**src/rtl/led_blink_ctrl.sv**
```systemverilog
// Multi-channel LED blink controller on an Avalon-MM slave (ON/OFF/enable/invert/one-shot per channel).
// Define LED_BLINK_IRQ_EN to add the irq output, CTRL.IRQ_MASK and the W1C STATUS.PEND flag.
module led_blink_ctrl #(
    parameter int NUM_CH = 8,
    parameter int CNT_W  = 24,
    parameter int ADDR_W = $clog2(NUM_CH) + 2
) (
    input  logic              clk,
    input  logic              reset_n,
    input  logic [ADDR_W-1:0] avs_s0_address,
    input  logic              avs_s0_read,
    input  logic              avs_s0_write,
    input  logic [31:0]       avs_s0_writedata,
    output logic [31:0]       avs_s0_readdata,
    output logic [NUM_CH-1:0] leds
`ifdef LED_BLINK_IRQ_EN
    ,
    output logic              irq
`endif
);

    typedef enum logic [1:0] {ST_IDLE, ST_ON, ST_OFF} state_t;

    logic [ADDR_W-1:0] w_ch_idx;
    logic [1:0]        w_reg;
    logic [NUM_CH-1:0] w_sel;
    logic [NUM_CH-1:0] w_wr_ctrl;
    logic [NUM_CH-1:0] w_wr_on;
    logic [NUM_CH-1:0] w_wr_off;

    logic [NUM_CH-1:0] r_en;
    logic [NUM_CH-1:0] r_inv;
    logic [NUM_CH-1:0] r_oneshot;
    logic [CNT_W-1:0]  r_on_cnt  [NUM_CH];
    logic [CNT_W-1:0]  r_off_cnt [NUM_CH];
    logic [CNT_W-1:0]  r_cnt     [NUM_CH];
    logic [CNT_W-1:0]  w_nxt_cnt [NUM_CH];
    state_t            r_state     [NUM_CH];
    state_t            w_nxt_state [NUM_CH];
    logic [NUM_CH-1:0] w_on_done;
    logic [NUM_CH-1:0] w_off_done;
    logic [NUM_CH-1:0] w_os_clr;
    logic [NUM_CH-1:0] w_raw;
    logic [31:0]       w_rdata;

`ifdef LED_BLINK_IRQ_EN
    logic [NUM_CH-1:0] w_wr_stat;
    logic [NUM_CH-1:0] r_mask;
    logic [NUM_CH-1:0] r_pend;
    logic [NUM_CH-1:0] w_pend_set;
`endif

    assign w_ch_idx = avs_s0_address >> 2;
    assign w_reg    = avs_s0_address[1:0];

    // Channels at or beyond NUM_CH never match, so they read 0 and ignore writes.
    always_comb begin
        w_sel     = '0;
        w_wr_ctrl = '0;
        w_wr_on   = '0;
        w_wr_off  = '0;
`ifdef LED_BLINK_IRQ_EN
        w_wr_stat = '0;
`endif
        for (int unsigned ch = 0; ch < NUM_CH; ch++) begin
            w_sel[ch]     = (w_ch_idx == ADDR_W'(ch));
            w_wr_ctrl[ch] = avs_s0_write & w_sel[ch] & (w_reg == 2'd0);
            w_wr_on[ch]   = avs_s0_write & w_sel[ch] & (w_reg == 2'd1);
            w_wr_off[ch]  = avs_s0_write & w_sel[ch] & (w_reg == 2'd2);
`ifdef LED_BLINK_IRQ_EN
            w_wr_stat[ch] = avs_s0_write & w_sel[ch] & (w_reg == 2'd3);
`endif
        end
    end

    always_ff @(posedge clk or negedge reset_n) begin
        if (!reset_n) begin
            r_en      <= '0;
            r_inv     <= '0;
            r_oneshot <= '0;
`ifdef LED_BLINK_IRQ_EN
            r_mask    <= '0;
            r_pend    <= '0;
`endif
            for (int unsigned ch = 0; ch < NUM_CH; ch++) begin
                r_on_cnt[ch]  <= '0;
                r_off_cnt[ch] <= '0;
            end
        end else begin
            for (int unsigned ch = 0; ch < NUM_CH; ch++) begin
                // A same-cycle bus write to CTRL overrides the one-shot auto-clear.
                if (w_wr_ctrl[ch]) begin
                    r_en[ch]      <= avs_s0_writedata[0];
                    r_inv[ch]     <= avs_s0_writedata[1];
                    r_oneshot[ch] <= avs_s0_writedata[2];
`ifdef LED_BLINK_IRQ_EN
                    r_mask[ch]    <= avs_s0_writedata[3];
`endif
                end else if (w_os_clr[ch]) begin
                    r_en[ch] <= 1'b0;
                end
                if (w_wr_on[ch])
                    r_on_cnt[ch] <= avs_s0_writedata[CNT_W-1:0];
                if (w_wr_off[ch])
                    r_off_cnt[ch] <= avs_s0_writedata[CNT_W-1:0];
`ifdef LED_BLINK_IRQ_EN
                if (w_pend_set[ch])
                    r_pend[ch] <= 1'b1;
                else if (w_wr_stat[ch] && avs_s0_writedata[2])
                    r_pend[ch] <= 1'b0;
`endif
            end
        end
    end

    always_ff @(posedge clk or negedge reset_n) begin
        if (!reset_n) begin
            for (int unsigned ch = 0; ch < NUM_CH; ch++) begin
                r_state[ch] <= ST_IDLE;
                r_cnt[ch]   <= '0;
            end
        end else begin
            for (int unsigned ch = 0; ch < NUM_CH; ch++) begin
                r_state[ch] <= w_nxt_state[ch];
                r_cnt[ch]   <= w_nxt_cnt[ch];
            end
        end
    end

    // Terminal compares use >= against the live duration so a shrink ends the phase at once.
    always_comb begin
        w_on_done  = '0;
        w_off_done = '0;
        for (int unsigned ch = 0; ch < NUM_CH; ch++) begin
            w_on_done[ch]  = (r_on_cnt[ch] == '0) || (r_cnt[ch] >= r_on_cnt[ch] - CNT_W'(1));
            w_off_done[ch] = (r_off_cnt[ch] == '0) || (r_cnt[ch] >= r_off_cnt[ch] - CNT_W'(1));
        end
    end

    always_comb begin
        w_os_clr = '0;
        for (int unsigned ch = 0; ch < NUM_CH; ch++) begin
            w_nxt_state[ch] = r_state[ch];
            w_nxt_cnt[ch]   = '0;
            if (!r_en[ch]) begin
                w_nxt_state[ch] = ST_IDLE;
            end else begin
                case (r_state[ch])
                    ST_IDLE: w_nxt_state[ch] = ST_ON;
                    ST_ON: begin
                        if (w_on_done[ch])
                            w_nxt_state[ch] = ST_OFF;
                        else
                            w_nxt_cnt[ch] = r_cnt[ch] + CNT_W'(1);
                    end
                    ST_OFF: begin
                        if (w_off_done[ch]) begin
                            if (r_oneshot[ch]) begin
                                w_nxt_state[ch] = ST_IDLE;
                                w_os_clr[ch]    = 1'b1;
                            end else begin
                                w_nxt_state[ch] = ST_ON;
                            end
                        end else begin
                            w_nxt_cnt[ch] = r_cnt[ch] + CNT_W'(1);
                        end
                    end
                    default: w_nxt_state[ch] = ST_IDLE;
                endcase
            end
        end
    end

    always_comb begin
        w_raw = '0;
`ifdef LED_BLINK_IRQ_EN
        w_pend_set = '0;
`endif
        for (int unsigned ch = 0; ch < NUM_CH; ch++) begin
            w_raw[ch] = r_en[ch] & (r_on_cnt[ch] != '0) &
                        ((r_off_cnt[ch] == '0) | (r_state[ch] == ST_ON));
`ifdef LED_BLINK_IRQ_EN
            w_pend_set[ch] = (r_state[ch] == ST_OFF) && (w_nxt_state[ch] != ST_OFF);
`endif
        end
    end

    always_comb begin
        w_rdata = '0;
        for (int unsigned ch = 0; ch < NUM_CH; ch++) begin
            if (w_sel[ch]) begin
                case (w_reg)
                    2'd0: begin
                        w_rdata[0] = r_en[ch];
                        w_rdata[1] = r_inv[ch];
                        w_rdata[2] = r_oneshot[ch];
`ifdef LED_BLINK_IRQ_EN
                        w_rdata[3] = r_mask[ch];
`endif
                    end
                    2'd1: w_rdata[CNT_W-1:0] = r_on_cnt[ch];
                    2'd2: w_rdata[CNT_W-1:0] = r_off_cnt[ch];
                    default: begin
                        w_rdata[0] = w_raw[ch];
                        w_rdata[1] = (r_state[ch] != ST_IDLE);
`ifdef LED_BLINK_IRQ_EN
                        w_rdata[2] = r_pend[ch];
`endif
                    end
                endcase
            end
        end
    end

    always_ff @(posedge clk or negedge reset_n) begin
        if (!reset_n) begin
            avs_s0_readdata <= '0;
            leds            <= '0;
        end else begin
            if (avs_s0_read)
                avs_s0_readdata <= w_rdata;
            leds <= w_raw ^ r_inv;
        end
    end

`ifdef LED_BLINK_IRQ_EN
    always_ff @(posedge clk or negedge reset_n) begin
        if (!reset_n)
            irq <= 1'b0;
        else
            irq <= |(r_pend & r_mask);
    end
`endif

endmodule

```
**config.mk**
```make
export PLATFORM = asap7
export DESIGN_NAME = led_blink_ctrl
export DESIGN_NICKNAME = d
export VERILOG_FILES = /design/src/rtl/led_blink_ctrl.sv
export SDC_FILE = /design/constraint.sdc
export NUM_CORES = 2
export LEC_CHECK = 0
export BUFFER_PORTS_ARGS = -buffer_cell BUFx2_ASAP7_75t_R
export CAP_MARGIN = 10
export CORE_MARGIN = 1.5
export CORE_UTILIZATION = 58
export CORNER = TC
export DETAILED_ROUTE_END_ITERATION = 8
export HOLD_SLACK_MARGIN = 15.0
export PLACE_DENSITY = 0.84
export SLEW_MARGIN = 25
export SYNTH_ARGS = -nofsm -noshare
export SYNTH_HDL_FRONTEND = slang
export SYNTH_SLANG_ARGS = --single-unit
```
**constraint.sdc**
```tcl
# times in ps, capacitances in fF
create_clock -name clk -period 570 [get_ports clk]
set_clock_uncertainty 10 [all_clocks]
set_input_delay 114 -clock clk [delete_from_list [all_inputs] [get_ports clk]]
set_output_delay 114 -clock clk [all_outputs]
set_load 10 [all_outputs]
```
# Word-level counts from Yosys, hierarchy flattened
# Cells that the tools add are included.
# totals
inputBits,41
rom_bits,0
ramBits,0
register_bits,648
elab_cells,422
latchBits,0
output_inout_bits,40
n_memories,0
# classes
magnitude_cmp,16
n_mul,0
shift,0
eq_ne,41
muxes,152
div_mod_pow,0
reduce_logical,74
add_sub_neg,24
bitwise,57
# op_table
operator,n
$mux 24,32
$ge 24x24->1,16
$logic_not 24->1,16
$pmux 24 s2,8
$sub 24x1->24 const B,16
$pmux 21 s2,8
$add 24x1->24 const B,8
$reduce_bool 24->1,8
$pmux 2 s3,16
$mux 1,56
$and 1x1->1,48
$mux 2,24
$ne 3x3->1 const B,16
$reduce_bool 2->1,16
$pmux 1 s3,8
$eq 2x1->1 const B,9
$eq 2x2->1 const B,9
$logic_not 2->1,9
$logic_or 1x1->1,16
$reduce_and 2->1,8
$eq 3x3->1 const B,4
$or 1x1->1,8
$xor 8x8->8,1
$eq 3x2->1 const B,2
2 further kinds,2

# Depth between registers and ports, before layout
# logic_depth
depth_word,19
ltp_mapped,15
ltp_nobuf,13

# Worst setup path after synthesis
# Ideal clock, no wire load.
# synth_path
path_kind,flip-flop to flip-flop
from,reg r_cnt[122] in the netlist's numbering
to,reg r_cnt[143] in the netlist's numbering
arrival_ps,534.0
path_slack_ps,4.2
period_less_slack_ps,565.8
stages_incl_launch_ff,12
required_ps,538.2
cell_sequence,DFFASRHQNx1 -> OR3x1 -> OR3x1 -> OR5x1 -> OR3x1 -> OR3x1 -> OR4x1 -> OR4x1 -> OR3x1 -> OR3x1 -> XNOR2x1 -> NOR2x1
# synth_rtl
item,line_no,source
from (decl),36,logic [CNT_W-1:0] r_cnt [NUM_CH];
"from (signal, indexed assignment)",125,r_cnt[ch] <= w_nxt_cnt[ch];

==> results.sh <==
export IMPL_status="completed"
export IMPL_synth_seq_area_share=0.318
export IMPL_wl_m2_um=5730
export IMPL_netlist_area_leader_share=0.318
export IMPL_synth_avg_cell_area_um2=0.130
export IMPL_cts_made_buffers=40
export IMPL_dp_hpwl_um=15000
export IMPL_min_period_over_period=0.990
export IMPL_die_w_um=39.5
export IMPL_syn_to_final_growth_pct=7.27
export IMPL_slew_violations=0
export IMPL_io_buffers=64
export IMPL_path_class="flip-flop to flip-flop"
export IMPL_synth_area_leaders="DFFASRHQNx1 32%, AO21x1 7.7%, XNOR2x2 6.4%"
export IMPL_routed_via_density=8.90
export IMPL_first_global_vias=51685
export IMPL_syn_inst=5940
export IMPL_num_vias=61293
export IMPL_grt_max_degree=107
export IMPL_power_switching_w=0.00204
export IMPL_wl_m4_um=3850
export IMPL_antenna_cells=0
export IMPL_io_pins=81
export IMPL_drcViolationCount=0
export IMPL_cp_max_fo=5
export IMPL_ant_nets=0
export IMPL_hold_path_class="input port to async pin"
export IMPL_fin_setup_tns_ps=0
export IMPL_htreeDepth=2
export IMPL_overflow=0
export IMPL_grt_pass1_wl_um=29900
export IMPL_drive_gt1_frac=0.272
export IMPL_slew_headroom=0.103
export IMPL_power_per_cell_area_mw_per_mm2=6100
export IMPL_cap_violations=0
export IMPL_cp_arrival_ps=638
export IMPL_p_int_w=0.00301
export IMPL_initial_core_util=0.585
export IMPL_cts_reportedPaths_clkPinSlew_ps=19
export IMPL_tightest_slew_ps=287
export IMPL_stdcell_count=6885
export IMPL_globalplace_congestion=0.666
export IMPL_p_leak_nw=614
export IMPL_rsz0062_at_grt="false"
export IMPL_setup_violations=0
export IMPL_min_period_ps=564
export IMPL_async_flop_share=1.00
export IMPL_cts_tree="done"
export IMPL_timing_final_hold_violations=0
export IMPL_core_area_mm2=0.00132
export IMPL_p_seq_frac=0.347
export IMPL_syn_area_um2=772
export IMPL_synth_flop_cell="DFFASRHQNx1"
export IMPL_swShare=0.404
export IMPL_comb_power_share=0.439
export IMPL_synth_seq_cells=648
export IMPL_numClockSinks=648
export IMPL_clock_power_share=0.214
export IMPL_wl_m3_um=10100
export IMPL_critPathLaunchType="flip-flop"
export IMPL_grt_use_total=0.152
export IMPL_nNetsFinal=6561
export IMPL_die_area_mm2=0.00156
export IMPL_ir_drop_uv=3160
export IMPL_ys_types=44
export IMPL_crit_required_ps=644
export IMPL_rows=134
export IMPL_clk_latency_ps=107
export IMPL_root_buffer="BUFx8"
export IMPL_drt_iter0_markers=2186
export IMPL_endpoint_kind="flip-flop"
export IMPL_die_h_um=39.5
export IMPL_yosys_area_top_type="DFFASRHQNx1"
export IMPL_yosysWarningCount=1
export IMPL_dr_pass1_iters=6
export IMPL_clock_fmax_mhz=1770
export IMPL_dpl_cell_count=6806
export IMPL_routed_wl_um=20700
export IMPL_wire_per_inst_um=3.00
export IMPL_cts_buffer_depth=3
per-stage QoR:
step | setup slack [ps] | instance area [um2] | hold slack (ps) | total power, W | utilization
after global routing | 0.0103 | 828 | 22.1 | 0.00517 | 0.628
after global placement | 24.3 | 808 | 47.3 | 0.00390 | 0.612
final | 5.98 | 828 | 21.1 | 0.00505 | 0.628
after detailed placement | 16.8 | 808 | 49.5 | 0.00394 | 0.613
after CTS | 13.3 | 826 | 18.5 | 0.00500 | 0.626
after floorplan | 4.22 | 800 | 45.4 | 0.00353 | -
cells in the mapped netlist (2+ instances only):
library cell,number
NAND3x1,44
NOR3x1,10
OA22x2,97
AOI211x1,31
OAI21x1,140
OR5x1,27
XNOR2x2,307
OA33x2,2
NAND2x1,230
AO33x2,4
OA211x2,149
AND2x2,245
AO221x1,40
BUFx3,11
OA21x2,159
OR4x1,59
AND5x1,89
BUFx2,530
AOI22x1,84
XOR2x2,96
FAx1,2
AOI21x1,75
AO32x1,73
MAJx2,63
OR3x1,200
OA31x2,7
AO211x2,14
AOI221x1,11
AO21x1,675
OA221x2,3
OR2x2,84
DFFASRHQNx1,648
AND3x1,328
AND4x1,166
INVx1,501
OAI22x1,81
NOR2x1,517
AO31x2,17
AO22x1,77
AO222x2,7
OA222x2,29
XNOR2x1,6
repair_timing:
item	CTS	global route
hold buffers	1	0
hold endpoints to repair	36	0
setup buffers	0	2
setup endpoints to repair	0	33
gates resized for setup	0	4
worst paths after layout:
kind	from	to	slack [ps]	cells after the start
worst min register to register	r_en[6]	r_state[2]	50	1
worst min-delay path	reset_n	r_off_cnt[191]	21	2
worst max register to register	r_cnt[25]	r_cnt[46]	6	11
max in group asynchronous	reset_n	r_cnt[80]	351	4
worst max-delay path	r_cnt[25]	r_cnt[46]	6	11
min in group clk	r_en[6]	r_state[2]	50	1
registers in the layout (all words and copies together), names as in the netlist:
name	count
avs_s0_readdata	24
leds	8
r_cnt	192
r_en	8
r_inv	8
r_off_cnt	192
r_on_cnt	192
r_oneshot	8
r_state	16
cell families after synthesis:
kind of cell	share of synthesized area
flip-flops	0.318
other	0.000113
AO/OA/AOI/OAI	0.265
adder cells (fa/ha/maj)	0.0112
AND/OR/NAND/NOR	0.240
XOR/XNOR	0.0851
buffers and inverters	0.0797
power groups by stage:
stage	Combinational, W	Clock, W	Sequential, W
finish	0.00221	0.00108	0.00175
global placement	0.00214	0	0.00176
detailed placement	0.00217	0	0.00177
global route	0.00229	0.00111	0.00177
floorplan	0.00185	0	0.00168
CTS	0.00218	0.00107	0.00174
area by class of cell:
| type | instances | area, um2 |
|---|---|---|
| Sequential cell | 648 | 246 |
| Fill cell | 6382 | 491 |
| Clock buffer | 52 | 14.1 |
| Timing Repair Buffer | 423 | 38.9 |
| Multi-Input combinational cell | 4248 | 465 |
| Clock inverter | 21 | 3.91 |
| Inverter | 501 | 21.9 |
| Tap cell | 336 | 9.80 |
| Tie cell | 656 | 28.7 |
worst max-delay path, stage by stage (launching register included):
cell,delay [ps]
DFFASRHQNx1,63
OR3x1,46
OR3x1,37
OR4x1,55
OR4x1,56
OR3x1,49
OR4x1,57
OR4x1,55
OR3x1,42
OR2x2,34
XNOR2x1,14
AND2x2,22
layout by cell type, fill, tap and decap left out, drive strengths merged, types with 89 or more instances in the layout:
cell / instances
OA21: 159
AND2: 245
NAND2: 230
XNOR2: 313
OAI21: 140
NOR2: 517
AND3: 328
DFFASRHQN: 648
OA211: 149
OR3: 200
AND4: 166
BUF: 475
OA22: 97
AND5: 89
TIEHI: 648
INV: 514
XOR2: 96
AO21: 675
per-layer routing:
layer	track usage	up-vias	share of wire
M7	0.00120	-	0.00087
M6	0.00137	4	0.0019
M5	0.0409	41	0.043
M4	0.0550	558	0.19
M3	0.312	6024	0.49
M2	0.333	33221	0.28
M1	-	21445	-
Power figures use the tool's default switching activity.
